`src/rtl/riscv_io_bridge_mmio.sv`:
```
// MMIO bridge between the core data port and board peripherals: a 256-byte I/O window
// holding switches, LEDs, a cycle counter and a compare timer. All other addresses pass to the data cache.

`ifndef CACHE_D_WRITE_LEN
`define CACHE_D_WRITE_LEN 2
`define CACHE_D_WRITE_SB 2'd0
`define CACHE_D_WRITE_SH 2'd1
`define CACHE_D_WRITE_SW 2'd2
`endif

module riscv_io_bridge_mmio #(
  parameter logic [31:0] IO_BASE         = 32'hfffffc00,
  parameter int unsigned SW_WIDTH        = 24,
  parameter int unsigned LED_WIDTH       = 24,
  parameter int unsigned DEBOUNCE_CYCLES = 100000
) (
  input  logic                          clk,
  input  logic                          rst,
  input  logic                          cache_d_write_en,
  input  logic [`CACHE_D_WRITE_LEN-1:0] cache_d_write,
  input  logic [31:0]                   addr,
  input  logic [31:0]                   data_to_cache,
  input  logic [31:0]                   data_out_cache,
  input  logic [SW_WIDTH-1:0]           sw,
  output logic [31:0]                   data_out,
  output logic                          cache_d_write_en_o,
  output logic [LED_WIDTH-1:0]          led,
  output logic                          timer_irq
);

  localparam int unsigned     CNT_W    = $clog2(DEBOUNCE_CYCLES);
  localparam logic [CNT_W-1:0] DEB_MAX  = CNT_W'(DEBOUNCE_CYCLES - 1);
  localparam logic [CNT_W-1:0] DEB_LOAD = CNT_W'(DEBOUNCE_CYCLES - 2);

  localparam logic [5:0] IDX_SW    = 6'd0;
  localparam logic [5:0] IDX_LED   = 6'd1;
  localparam logic [5:0] IDX_CYCLE = 6'd2;
  localparam logic [5:0] IDX_CMP   = 6'd3;
  localparam logic [5:0] IDX_STAT  = 6'd4;

  logic                is_io;
  logic [5:0]          idx;
  logic [31:0]         cycle;
  logic [31:0]         cmp;
  logic                en;
  logic [SW_WIDTH-1:0] sw_reg;
  logic [SW_WIDTH-1:0] sync1;
  logic [SW_WIDTH-1:0] sync2;
  logic [SW_WIDTH-1:0] cand;
  logic [CNT_W-1:0]    deb_cnt;

  logic [31:0] rd_word;
  logic [31:0] merged;
  logic        wr_ok;
  logic        low_byte_wr;
  logic        wr;
  logic        stat_clr;
  logic        match_set;

  assign is_io = (addr & 32'hffffff00) == IO_BASE;
  assign idx   = addr[7:2];

  assign data_out           = is_io ? rd_word : data_out_cache;
  assign cache_d_write_en_o = cache_d_write_en & ~is_io;

  // Register read mux; also the base value for store merging
  always_comb begin
    rd_word = '0;
    case (idx)
      IDX_SW:    rd_word = 32'(sw_reg);
      IDX_LED:   rd_word = 32'(led);
      IDX_CYCLE: rd_word = cycle;
      IDX_CMP:   rd_word = cmp;
      IDX_STAT:  rd_word = {30'd0, en, timer_irq};
      default:   rd_word = '0;
    endcase
  end

  // Byte-lane merge of store data into the current register value
  always_comb begin
    merged      = rd_word;
    wr_ok       = 1'b1;
    low_byte_wr = 1'b0;
    case (cache_d_write)
      `CACHE_D_WRITE_SW: begin
        merged      = data_to_cache;
        low_byte_wr = 1'b1;
      end
      `CACHE_D_WRITE_SH: begin
        if (addr[1]) begin
          merged[31:16] = data_to_cache[15:0];
        end else begin
          merged[15:0] = data_to_cache[15:0];
          low_byte_wr  = 1'b1;
        end
      end
      `CACHE_D_WRITE_SB: begin
        case (addr[1:0])
          2'd0: begin
            merged[7:0] = data_to_cache[7:0];
            low_byte_wr = 1'b1;
          end
          2'd1:    merged[15:8]  = data_to_cache[7:0];
          2'd2:    merged[23:16] = data_to_cache[7:0];
          default: merged[31:24] = data_to_cache[7:0];
        endcase
      end
      default: wr_ok = 1'b0;
    endcase
  end

  assign wr        = cache_d_write_en & is_io & wr_ok;
  // W1C only counts when byte 0 of STAT is actually part of the store
  assign stat_clr  = wr & (idx == IDX_STAT) & low_byte_wr & merged[0];
  assign match_set = en & (cycle == cmp);

  // Register file, cycle counter and timer flag
  always_ff @(posedge clk) begin
    if (rst) begin
      cycle     <= '0;
      led       <= '0;
      cmp       <= '0;
      en        <= 1'b0;
      timer_irq <= 1'b0;
    end else begin
      cycle <= cycle + 32'd1;
      if (wr && idx == IDX_LED) led <= merged[LED_WIDTH-1:0];
      if (wr && idx == IDX_CMP) cmp <= merged;
      if (wr && idx == IDX_STAT) en <= merged[1];
      if (match_set) begin
        timer_irq <= 1'b1;
      end else if (stat_clr) begin
        timer_irq <= 1'b0;
      end
    end
  end

  // Switch synchroniser and debounce; SW loads on the edge that completes the stable window
  always_ff @(posedge clk) begin
    if (rst) begin
      sync1   <= '0;
      sync2   <= '0;
      cand    <= '0;
      deb_cnt <= '0;
      sw_reg  <= '0;
    end else begin
      sync1 <= sw;
      sync2 <= sync1;
      if (sync2 != cand) begin
        cand    <= sync2;
        deb_cnt <= '0;
      end else begin
        if (deb_cnt != DEB_MAX) deb_cnt <= deb_cnt + CNT_W'(1);
        if (deb_cnt == DEB_LOAD || deb_cnt == DEB_MAX) sw_reg <= cand;
      end
    end
  end

endmodule

```
`config.mk`:
```
export PLATFORM = ihp-sg13g2
export DESIGN_NAME = riscv_io_bridge_mmio
export DESIGN_NICKNAME = d
export VERILOG_FILES = /design/src/rtl/riscv_io_bridge_mmio.sv
export SDC_FILE = /design/constraint.sdc
export NUM_CORES = 1
export LEC_CHECK = 0
export BUFFER_PORTS_ARGS = -buffer_cell sg13g2_buf_2
export CAP_MARGIN = 20
export CORE_MARGIN = 24
export CORE_UTILIZATION = 45
export CTS_BUF_LIST = sg13g2_buf_4
export CTS_CLUSTER_DIAMETER = 120
export DETAILED_ROUTE_END_ITERATION = 6
export PLACE_DENSITY = 0.67
export SLEW_MARGIN = 30
export SYNTH_ARGS = -nofsm -noshare
export SYNTH_HDL_FRONTEND = slang
export SYNTH_SLANG_ARGS = --single-unit
```
`constraint.sdc`:
```
create_clock -name clk -period 1.7 [get_ports clk]
set_clock_uncertainty 0.2 [all_clocks]
set_input_delay 0.34 -clock clk [delete_from_list [all_inputs] [get_ports clk]]
set_output_delay 0.34 -clock clk [all_outputs]
set_load 0.05 [all_outputs]
```
# Word level (Yosys, flattened, before mapping)
# Cells that the tools add are included.
[classes]
addsub = 2
n_eq_ne = 14
muxes = 15
bitwise = 9
n_reduce_logical = 12
[ops]
columns = ["operator", "n"]
rows = [
  ["$pmux W32 S5", 1],
  ["$pmux W32 S3", 1],
  ["$eq A17 B17 Y1 const B", 2],
  ["$add A32 B1 Y32 const B", 1],
  ["$eq A32 B32 Y1", 1],
  ["$mux W16", 2],
  ["$mux W32", 1],
  ["$mux W8", 4],
  ["$eq A24 B24 Y1 const B", 1],
  ["$ne A24 B24 Y1", 1],
  ["$add A17 B1 Y17 const B", 1],
  ["$ne A17 B17 Y1 const B", 1],
  ["$eq A6 B2 Y1 const B", 2],
  ["$and A1 B1 Y1", 7],
  ["$eq A6 B1 Y1 const B", 1],
  ["$eq A6 B3 Y1 const B", 1],
  ["$logic_not A6 Y1", 1],
  ["$reduce_or A3 Y1", 2],
  ["$mux W1", 5],
  ["$eq A2 B1 Y1 const B", 2],
  ["$eq A2 B2 Y1 const B", 2],
  ["$logic_not A2 Y1", 2],
  ["$logic_and A1 B1 Y1", 3],
  ["$pmux W1 S3", 1],
  ["other kinds (5)", 6],
]
[totals]
regBits = 203
inputBits = 125
out_inout_bits = 58
elab_cells = 62

# Longest topological paths before layout
# Gate-level depths: netlist (run 1).
[depth]
depth_word = 9
ltp_mapped = 9
mapped_depth_nobuf = 5

# Least setup slack after synthesis (run 1)
# No wires, ideal clock.
[synth_path]
path_kind = "input to output"
from = "input port addr[13]"
to = "output port data_out[1]"
arrival_ns = 1.511
t_required_ns = 1.160
path_slack_ns = -0.351
stages = 6
n_path_buf = 2
cell_sequence = "and4_1 -> nand4_1 -> or3_1 -> buf_2 -> buf_2 -> o21ai_1"
[synth_between]
elab_chain_cells = 2
[synth_rtl]
columns = ["element", "line", "source"]
rows = [
  ["start: declaration", "21", "input logic [31:0] addr,"],
  ["$eq A24 B24 Y1", "60", "assign is_io = (addr & 32'hffffff00) == IO_BASE;"],
  ["$mux W32", "63", "assign data_out = is_io ? rd_word : data_out_cache;"],
  ["end: declaration", "25", "output logic [31:0] data_out,"],
]
# Every way passes these cells.

# Final worst setup path (run 1)
[layout_path]
from = "input port addr[20]"
to = "output port data_out[2]"
# Same word-level chain as after synthesis.

==> results of run 1 <==
[layer usage]
layer | vias up | share of wire | global-route usage | wire length (µm)
Metal1 | 5120 | - | - | -
Metal2 | 4483 | 0.52 | 0.2276 | 25500
Metal3 | 256 | 0.45 | 0.1471 | 22010
Metal4 | 2 | 0.034 | 0.0003144 | 1670
Metal5 | - | 0 | 0 | 0
[how the worst max path moves through the flow]
stage | start | endpoint | slack [ns] | depth (start not counted)
after floorplan | addr[18] | data_out[1] | -0.26 | 6
after global placement | addr[13] | data_out[23] | -0.31 | 8
after detailed placement | addr[13] | data_out[13] | -0.37 | 9
after CTS | addr[26] | data_out[13] | -0.26 | 9
after global routing | addr[20] | data_out[13] | -0.34 | 9
final | addr[20] | data_out[2] | -0.28 | 9
[repair_timing]
item | CTS | global route
hold buffers | 24 | 0
hold endpoints to repair | 24 | 0
pin swaps | 11 | 10
gates resized for setup | 57 | 20
setup buffers | 5 | 13
setup endpoints to repair | 71 | 68
[kinds of logic (layout without fill, tap and decap cells)]
kind of cell    Yosys count  in the layout  synth area share
flops                   203            203            0.4860
buf+inv                 156            501           0.06668
mux                      65             65           0.08104
compound gates          188            188           0.09088
simple gates            463            463            0.2148
other cells               1            203         0.0003547
xor+xnor                 85             85           0.06029
[per-stage QoR]
stage	instances	hold WS [ns]	total power [µW]	area, µm²	setup slack [ns]
5_1_grt	1708	0.004637	9409	26020	-0.3409
6_report	1708	0.03885	9146	26020	-0.2765
3_5_place_dp	1635	0.04803	7355	24460	-0.3664
2_1_floorplan	1363	0.04636	7065	22130	-0.2636
3_3_place_gp	1633	0.04753	7342	24450	-0.3140
4_1_cts	1697	0.01477	9149	25800	-0.2566
[area by class of cell]
class,instances,share of cell area
tie cells,203,0.05661
clock inverters,1,0.0004183
repair buffers,424,0.1774
inverters,43,0.008994
multi-input cells,801,0.3558
clock buffers,33,0.01841
flip-flops and latches,203,0.3824
[critical path: stages]
cell	delay, ns
sg13g2_buf_2	0.06
sg13g2_and4_1	0.14
sg13g2_nand4_1	0.15
sg13g2_nor3_2	0.16
sg13g2_buf_8	0.14
sg13g2_buf_1	0.09
sg13g2_buf_8	0.08
sg13g2_mux2_2	0.18
sg13g2_buf_8	0.09
[power by group]
part           switching [µW]  total (µW)  internal [µW]
registers                25.0        6520           6500
logic                     411         831            420
clock network            1070        1790            722
[placed cells by master, fill, tap and decap left out, types with 3 or more instances in the layout]
cell type / n
sg13g2_a21o_1: 3
sg13g2_a21oi_1: 84
sg13g2_a221oi_1: 26
sg13g2_and2_1: 31
sg13g2_and3_1: 8
sg13g2_and4_1: 16
sg13g2_buf_1: 146
sg13g2_buf_16: 4
sg13g2_buf_2: 182
sg13g2_buf_4: 63
sg13g2_buf_8: 38
sg13g2_dfrbpq_1: 199
sg13g2_dfrbpq_2: 4
sg13g2_dlygate4sd3_1: 24
sg13g2_inv_1: 43
sg13g2_mux2_1: 26
sg13g2_mux2_2: 15
sg13g2_mux4_1: 24
sg13g2_nand2_1: 32
sg13g2_nand2b_1: 49
sg13g2_nand3_1: 49
sg13g2_nand3b_1: 19
sg13g2_nand4_1: 47
sg13g2_nor2_1: 61
sg13g2_nor2b_1: 92
sg13g2_nor3_1: 24
sg13g2_nor4_1: 9
sg13g2_nor4_2: 8
sg13g2_o21ai_1: 74
sg13g2_or2_1: 6
sg13g2_or3_1: 6
sg13g2_tiehi: 203
sg13g2_xnor2_1: 39
sg13g2_xor2_1: 46
==> impl_summary.md, run 1 <==
GRT
For this run the aggregate overflow at the end of global routing stands at 0. The first global-routing pass estimated 72530 µm of wire. The total routing usage reported by global routing is 0.09174.

The maximum number of pins on one net before global-route repair is 9. The via count of the first global-routing pass is 9908. The number of antenna violations at the first check in global routing is 0.

Drt
The post-detailed-route DRC marker count is 0. The wire length per cell after detailed routing is 28.80 µm. The detail route stage leaves a number of antenna-violating nets equal to 0. The final layout contains routed wiring with a total length of 49180 µm. The post-detailed-route via-to-cell ratio is 5.773.

The starting DRC count in detailed routing is 633. Across all layers, the routed design uses 9861 vias. The first-pass iteration count of the detailed router is 5.

Placement
Detailed placement ended at an HPWL of 40190 µm. The routability congestion estimate is 0.5875. The number of buffer cells added on primary ports is 182.

Final layout
From synthesis to final layout, the design area changed by 27.18%. The multi-input gate area in the final layout is 0.009259 mm². The number of fill cells in the layout is 2345. The final layout contains 1832 nets. The core occupancy in the finished layout is 0.5873.

In the final layout, flip-flops and latches occupy 0.009952 mm². Of the cells placed in the final design, the portion with a size suffix greater than 1 is 0.1868. The antenna diode count is 0. The largest registers in the layout are cmp: 32 flops, cycle: 32 flops.

Power and ir drop
The analysis attributes to cell leakage a power of 1.287 µW. The worst voltage drop across the vdd grid is 6.696 mV. The total power density per cell area is 351.5 mW/mm².

Clocking
The CTS tree is done. The register clock-pin slew on the reported worst setup and hold paths is 0.06 ns. The clock drives 203 sinks.

The clock buffer count from CTS is 31. The insertion delay of the later-clocked pin in the worst-skew pair is 0.38 ns. CTS placed an instance of sg13g2_buf_4 at the clock tree root. The clock passes through at most 3 buffers. In this run the number of H-tree levels came out at 2.

Setup path
Counting cells, the worst reg-to-reg path comes to 7. The kind of capture point of the worst setup path is an output port. The data required time at the worst endpoint is 1.16 ns. STA puts the critical path data arrival time at 1.44 ns. The worst setup path is of the in2out kind. The startpoint of the lowest-slack register-to-register path is deb_cnt[3]$_SDFFE_PP0P_. The reg-to-reg endpoint is deb_cnt[7]$_SDFFE_PP0P_. The startpoint class of the critical path is an input port. Along the worst path, the maximum fanout reaches 7. The minimum setup slack among reg-to-reg paths is 0.08 ns.

Logic synthesis
The sequential share of the synthesized area is 0.4860. sg13g2_dfrbpq_1 is the most common cell in the netlist. The largest total area in the synthesized netlist belongs to sg13g2_dfrbpq_1. The gate count of the mapped netlist is 1161. The mean instance size in the synthesized netlist is 17.63 µm². By count the netlist is led by sg13g2_dfrbpq_1, sg13g2_nor2b_1, sg13g2_a21oi_1, sg13g2_o21ai_1, sg13g2_nor2_1.

Of the post-synthesis cell area, the dominant cell type holds 0.4860. The Yosys warning count is 1. After synthesis, the cell types taking the most area are sg13g2_dfrbpq_1, sg13g2_mux4_1, sg13g2_nor2b_1, sg13g2_a21oi_1, sg13g2_mux2_1. The netlist area before placement is 0.02046 mm².

In this run, distinct cell masters in the synthesized netlist total 34. The most instantiated flip-flop cell in the synthesis netlist is sg13g2_dfrbpq_1. Counting flops and latches in the post-synthesis netlist gives 203.

Worst hold path
The startpoint identified for the worst hold timing path is rst. Along the worst hold path, the cell count comes to 3. The worst hold path class is in2reg. For hold timing, the worst endpoint is led[7]$_SDFFE_PP0P_.

Floorplanning
The top-level I/O count is 183. The die is 261.2 µm tall. The well tap count is 0. The core box area is 0.04431 mm². The width of the die is 261.2 µm.

The floorplan has 55 rows. The starting density of the core is 0.4618. The die covers 0.06825 mm².

Timing
The normalized max-slew margin is 0.8633. Setup repair after global routing could not meet its margin everywhere. The final cycle utilization of the critical path is 1.163. For the pin with the worst max-slew slack, the measured transition is 0.3427 ns.

The final critical-path required period is 1.977 ns. Setup violations remaining at the end of the flow were counted as 33. Based on the critical path, the design can be clocked at up to 505.9 MHz. The hold violation total from the final report was 0.

The number of max-fanout violations in the final report came to 0. Summed over all failing endpoints, the final setup total negative slack is -7.065 ns. The final number of max-transition violations is 0.

Across all setup checks in the final design, the least slack found is -0.2765 ns.

Flow run
The max-capacitance violation count is 0.

Outcome
The final reports fail on negative setup slack. The run finished, with violations left.
No activity file was read; power rests on OpenSTA's default activity.
==> run 2: changes to the inputs <==
--- a/config.mk
+++ b/config.mk
@@ -13,6 +13,7 @@
 export CTS_CLUSTER_DIAMETER = 120
 export DETAILED_ROUTE_END_ITERATION = 6
 export PLACE_DENSITY = 0.67
+export SETUP_SLACK_MARGIN = 0.05
 export SLEW_MARGIN = 30
 export SYNTH_ARGS = -nofsm -noshare
 export SYNTH_HDL_FRONTEND = slang
==> run 2 against run 1 <==
  * Clock power about the same
  * Global-route usage about the same
  * The flow still finishes with violations (negative setup slack)
  * Register-to-register slack better by 0.03 ns
==> impl_summary.md, run 2 (same netlist as run 1, synthesis figures left out) <==
Final layout
Leaving out fill and tap cells, the most frequent cells in the layout are sg13g2_tiehi, sg13g2_dfrbpq_1, sg13g2_buf_2. The core occupancy in the finished layout is 0.5901 (+0.002744). The most common cell after layout, fill and taps aside is sg13g2_tiehi. The area of all placed cells without fillers was 0.02615 mm² (+0.47%). The antenna diode count is 0 (unchanged). Compared with the post-synthesis result, the final layout area differs by 27.77%. The largest registers in the layout are cmp: 32 flops, cycle: 32 flops. The layout cell share with drive strength beyond 1 was 0.1938 (+0.007044). The number of nets in the layout was 1837 (+0.27%).

Drt
The post-detailed-route via-to-cell ratio is 5.758 (-0.27%). The total vias in the final route is 9863 (+0.020%). The first-pass iteration count of the detailed router is 5 (unchanged).

The post-detailed-route DRC marker count came to 0 (unchanged). The starting DRC count in detailed routing is 680 (+7.4%). The number of nets with antenna violations after detailed routing is 0 (unchanged). The wire length per cell after detailed routing is 28.75 µm (-0.16%). The post-detailed-routing wire length is 49250 µm (+0.13%).

Timing
Setup repair after global routing could not meet its margin everywhere. The hold violation total from the final report is 0 (unchanged). The final cycle utilization of the critical path came to 1.180 (+0.01708). The final worst-path setup slack is -0.3056 ns (-0.02903 ns). The normalized max-slew margin is 0.8558 (-0.007517). The final number of max-transition violations is 0 (unchanged). The number of max-fanout violations in the final report came to 0 (unchanged).

The maximum clock frequency is 498.6 MHz (-1.4%). The transition time at the pin with the least slew margin came to 0.3616 ns (+0.01885 ns). The final critical-path required period was 2.006 ns (+0.02903 ns). The final setup violation count was 33 (unchanged).

Outcome
The flow ran to the end, but the final reports show violations. The final reports fail on negative setup slack.

Power and ir drop
The total power density per cell area is 350.3 mW/mm² (-0.32%). The worst voltage drop across the vdd grid came to 5.418 mV (-19%). The standby leakage power is 1.284 µW (-0.29%).

Setup path
The number of buffer and inverter instances along the worst setup path was 5 (unchanged). The cell repeated most along the worst path is sg13g2_buf_8. The category of the most critical setup path is in2out. The cell with the biggest individual delay on the critical path is sg13g2_nor3_2. The arrival time of the worst setup path was 1.47 ns (+0.03 ns). The kind of capture point of the worst setup path is an output port. The delay of the slowest cell on the worst path is 0.18 ns (about the same). The kind of cell with the highest combined delay on the critical path is simple AND/OR/NAND/NOR gates. The critical-path maximum fanout is 7 (unchanged). The data required time at the worst endpoint is 1.16 ns (about the same). The critical path goes through buf_2 > and4_1 > nand4_1 > nor3_2 > buf_8 > buf_1 > buf_8 > mux2_2 > buf_8. The startpoint class of the critical path is an input port.

Clocking
CTS placed an instance of sg13g2_buf_4 at the clock tree root. The maximum buffer depth of the clock tree came to 3 (unchanged). The register clock-pin slew on the reported worst setup and hold paths came to 0.06 ns (about the same). The number of levels in the clock H-tree is 2 (unchanged). TritonCTS built the clock tree. The insertion delay of the later-clocked pin in the worst-skew pair is 0.39 ns (about the same).

The clock buffer count from CTS was 31 (unchanged). The number of clock sinks seen by CTS is 203 (unchanged).

GRT
The overall overflow remaining after global route is 0 (unchanged). The total routing usage reported by global routing was 0.09201 (+0.0002645). The number of antenna violations at the first check in global routing is 0 (unchanged). The via count of the first global-routing pass is 9945 (+0.37%). The maximum number of pins on one net before global-route repair is 9 (unchanged). The first-pass GRT wire length is 72760 µm (+0.32%).

Placement
The routability congestion estimate is 0.5875 (unchanged). The number of buffer cells added on primary ports is 182 (unchanged). The placement-stage worst setup slack is -0.3664 ns (unchanged).

The half-perimeter wire length of the detailed placement result was 40190 µm (unchanged). The instance area at placement is 0.02446 mm² (unchanged).

Floorplanning
The width of the die is 261.2 µm (unchanged). The core box area is 0.04431 mm² (unchanged). The height of the die is 261.2 µm (unchanged). The top-level I/O count came to 183 (unchanged).

The well tap count was 0 (unchanged). The floorplan die area is 0.06825 mm² (unchanged). The starting density of the core is 0.4618 (unchanged).

The row count is 55 (unchanged).

Worst hold path
The path class of the tightest hold or removal check is in2reg.

Flow run
The max-capacitance violation count was 0 (unchanged).
==> run 2: power by group <==
group          internal, µW  switching [µW]
Clock                   722            1070
Sequential             6500            22.8
Combinational           428             414
==> run 2: layout make-up <==
cell class                      instances  area [µm²]
Fill cell                            2331       18160
Sequential cell                       203        9956
Multi-Input combinational cell        801        9290
Timing Repair Buffer                  429        4703
Tie cell                              203        1473
Clock buffer                           33       479.0
Inverter                               43       234.1
Clock inverter                          1       10.89
==> run 2: per-stage QoR <==
step,hold WS (ns),instances,power (µW),setup TNS (ns)
final,0.02950,1713,9159,-7.962
after global routing,0.004502,1713,9420,-10.61
after CTS,0.01477,1703,9153,-7.257
after detailed placement,0.04803,1635,7355,-22.55
after global placement,0.04753,1633,7342,-18.28
after floorplan,0.04636,1363,7065,-5.823
==> run 2: path summary, 6_finish.rpt <==
| kind | start | to | slack, ns | depth (start not counted) |
|---|---|---|---|---|
| min reg2reg | sync1[12]$_SDFF_PP0_ | sync2[12]$_SDFF_PP0_ | 0.05 | 1 |
| max | addr[20] | data_out[2] | -0.31 | 9 |
| min | rst | led[7]$_SDFFE_PP0P_ | 0.03 | 3 |
| max reg2reg | deb_cnt[3]$_SDFFE_PP0P_ | sw_reg[6]$_SDFFE_PP0P_ | 0.11 | 8 |
==> run 2: timing repair <==
item	4_1_cts	5_1_grt
hold buffers	24	0
setup endpoints to repair	73	93
setup buffers	10	13
resized for setup	60	35
hold endpoints to repair	24	0
pin swaps	12	22
==> run 2: worst min-delay path: cells and delay by family <==
| kind | cells | cell delay, ns |
|---|---|---|
| buffers and inverters | 2 | 0.21 |
| AO/OA/AOI/OAI | 1 | 0.04 |
==> run 2: per-layer routing <==
layer | share of wire | routed length, µm | global-route usage | vias to the layer above
Metal4 | 0.037 | 1802 | 0.0003144 | 2
Metal3 | 0.45 | 21980 | 0.1472 | 268
Metal2 | 0.52 | 25460 | 0.2287 | 4460
Metal1 | - | - | - | 5133
Metal5 | 0 | 0 | 0 | -
==> run 3: changes to the inputs <==
--- a/config.mk
+++ b/config.mk
@@ -12,7 +12,7 @@
 export CTS_BUF_LIST = sg13g2_buf_4
 export CTS_CLUSTER_DIAMETER = 120
 export DETAILED_ROUTE_END_ITERATION = 6
-export PLACE_DENSITY = 0.67
+export PLACE_DENSITY = 0.64
 export SETUP_SLACK_MARGIN = 0.05
 export SLEW_MARGIN = 30
 export SYNTH_ARGS = -nofsm -noshare
==> constraint.sdc (replaced) <==
create_clock -name clk -period 2.24 [get_ports clk]
set_clock_uncertainty 0.2 [all_clocks]
set_input_delay 0.448 -clock clk [delete_from_list [all_inputs] [get_ports clk]]
set_output_delay 0.448 -clock clk [all_outputs]
set_load 0.05 [all_outputs]
==> run 3 against run 2 <==
  * The flow now finishes without violations
  * Via count fell by 5.2%
  * Sequential share of layout area up 1.7 points
  * Die area stayed put
  * Combinational power shrank 31%
  * First-iteration DRC count decreased by 26%
==> impl_summary.md, run 3 (same netlist as run 1, synthesis figures left out) <==
Timing
Setup repair after global routing could not meet its margin everywhere. The tightest hold margin is 0.04689 ns (+0.01740 ns). The hold violation total from the final report came to 0 (unchanged). The routed design could run at a clock period as short as 2.210 ns. The final setup violation count was 0 (-100%). The final number of max-transition violations is 0 (unchanged).

The number of max-fanout violations in the final report is 0 (unchanged). In the finished design, the share of the clock period the worst path needs comes to 0.9864. Static timing analysis puts the maximum clock frequency at 452.6 MHz. The transition time at the pin with the least slew margin is 0.3789 ns (+0.01736 ns). The normalized max-slew margin is 0.8489 (-0.006922).

Drt
The post-detailed-route DRC marker count is 0 (unchanged). The post-detailed-routing wire length came to 47140 µm (-4.3%). The post-detailed-route via-to-cell ratio is 5.781 (+0.41%). The number of nets with antenna violations after detailed routing is 0 (unchanged). The wire length per cell after detailed routing is 29.15 µm (+1.4%).

The starting DRC count in detailed routing is 503 (-26%). The total vias in the final route is 9348 (-5.2%). The first-pass iteration count of the detailed router is 5 (unchanged).

Floorplanning
The starting density of the core is 0.4618 (unchanged). The width of the die is 261.2 µm (unchanged). The floorplan die area came to 0.06825 mm² (unchanged).

The row count is 55 (unchanged). The top-level I/O count is 183 (unchanged). The height of the die is 261.2 µm (unchanged). The core box area is 0.04431 mm² (unchanged).

The well tap count is 0 (unchanged).

Clocking
The CTS tree is done. The maximum buffer depth of the clock tree is 3 (unchanged). The number of levels in the clock H-tree is 2 (unchanged).

The register clock-pin slew on the reported worst setup and hold paths came to 0.04 ns (-0.02 ns). The number of clock sinks seen by CTS is 203 (unchanged). The clock buffer count from CTS is 31 (unchanged). The insertion delay of the later-clocked pin in the worst-skew pair is 0.38 ns (about the same). The clock root buffer master is sg13g2_buf_4.

GRT
The overall overflow remaining after global route was 0 (unchanged). The first-pass GRT wire length came to 68810 µm (-5.4%). The global-route layer with the greatest usage is Metal2. The maximum number of pins on one net before global-route repair is 9 (unchanged).

The Metal3 track demand over resource in global routing was 0.1455 (-0.001687). The total routing usage reported by global routing is 0.08741 (-0.004594). The via count of the first global-routing pass came to 9479 (-4.7%). The global-route track usage on Metal4 is 0.005093 (+0.004779).

The number of antenna violations at the first check in global routing is 0 (unchanged). The global-route Metal2 utilization came to 0.2053 (-0.02339).

Setup path
The critical-path maximum fanout was 8 (+1). The kind of capture point of the worst setup path is an output port. The startpoint class of the critical path is an input port. The reg-to-reg endpoint is sw_reg[9]$_SDFFE_PP0P_.

The arrival time of the worst setup path is 1.56 ns (+0.09 ns). The data required time at the worst endpoint is 1.59 ns (+0.43 ns). The minimum setup slack among reg-to-reg paths is 0.29 ns (+0.18 ns).

The category of the most critical setup path is in2out. In this run the critical register-to-register path is launched from deb_cnt[2]$_SDFFE_PP0P_. The worst-case reg-to-reg path depth is 7 (-1).

Placement
The half-perimeter wire length of the detailed placement result came to 38210 µm (-4.9%). The number of buffer cells added on primary ports is 182 (unchanged). The routability congestion estimate was 0.5950 (+1.3%). The instance area at placement is 0.02368 mm² (-3.2%). The number of cells after detailed placement is 1557 (-4.8%).

Worst hold path
The hold-critical path depth was 2 (-1). The source of the worst hold timing path is sw[7]. The capture endpoint of the worst hold path is sync1[7]$_SDFF_PP0_. In this run the worst hold path is classified as in2reg.

Final layout
The post-route non-filler standard cell count is 1617 (-5.6%). The core occupancy in the finished layout came to 0.5638 (-0.02633). In the layout the commonest cells are sg13g2_dfrbpq_1, sg13g2_tiehi, sg13g2_buf_2. The number of nets in the layout is 1741 (-5.2%). The layout cell share with drive strength beyond 1 is 0.1571 (-0.03673). Relative to the synthesized area, the layout overhead comes to 22.07%.

The area of all placed cells without fillers came to 0.02498 mm² (-4.5%). The largest registers in the layout are cmp: 32 flops, cycle: 32 flops. The antenna diode count is 0 (unchanged).

Power and ir drop
The standby leakage power is 1.326 µW (+3.3%). The worst voltage drop across the vdd grid is 7.325 mV (+35%). The total power density per cell area is 275.6 mW/mm² (-21%).

The power consumption was 6885 µW (-25%).

Outcome
The run finished with clean final reports.

Flow run
The max-capacitance violation count is 0 (unchanged).
-- run 3: layer usage --
metal   share of wire  wire length, µm
Metal3           0.46            21620
Metal5       0.000064                3
Metal4          0.032             1508
Metal2           0.51            24000
-- run 3: critical path, stage by stage --
cell and delay [ns]:
sg13g2_buf_16 0.05, sg13g2_and4_1 0.15, sg13g2_nand4_1 0.16, sg13g2_nor3_2 0.17
sg13g2_buf_8 0.13, sg13g2_buf_16 0.08, sg13g2_buf_16 0.06, sg13g2_nand3_1 0.09
sg13g2_o21ai_1 0.07, sg13g2_buf_4 0.15
-- run 3: through the flow --
| stage | setup TNS [ns] | setup slack [ns] |
|---|---|---|
| after global routing | -0.4802 | -0.04286 |
| after floorplan | 0 | 0.05707 |
| after detailed placement | -0.5413 | -0.05751 |
| final | 0 | 0.03040 |
| after global placement | -0.002023 | -0.001141 |
| after CTS | 0 | 0.04327 |
-- run 3: cell type report --
class	count	area [µm²]
clock buffer	33	479.0
sequential	203	9945
clock inverter	1	10.89
inverter	43	234.1
timing repair buffer	333	3683
tie	203	1473
multi-input combinational	801	9154
fill	2442	19330
-- run 3: worst max-delay path by stage --
stage	from	endpoint	slack [ns]	cells past startpoint
after floorplan	addr[18]	data_out[1]	0.06	6
after global placement	addr[13]	data_out[26]	-0.001	10
after detailed placement	addr[13]	data_out[26]	-0.06	10
after CTS	addr[18]	data_out[15]	0.04	10
after global routing	addr[10]	data_out[3]	-0.04	7
final	addr[10]	data_out[15]	0.03	10
-- run 3: timing repair --
action,4_1_cts,5_1_grt
pin swaps,1,14
hold endpoints to repair,0,22
endpoints found under the setup margin,23,33
setup buffers,2,4
hold buffers,0,22
gates resized for setup,12,37
-- run 3: power breakdown --
part	switching, µW	internal [µW]
logic	300	278
clock network	809	548
registers	18.6	4930
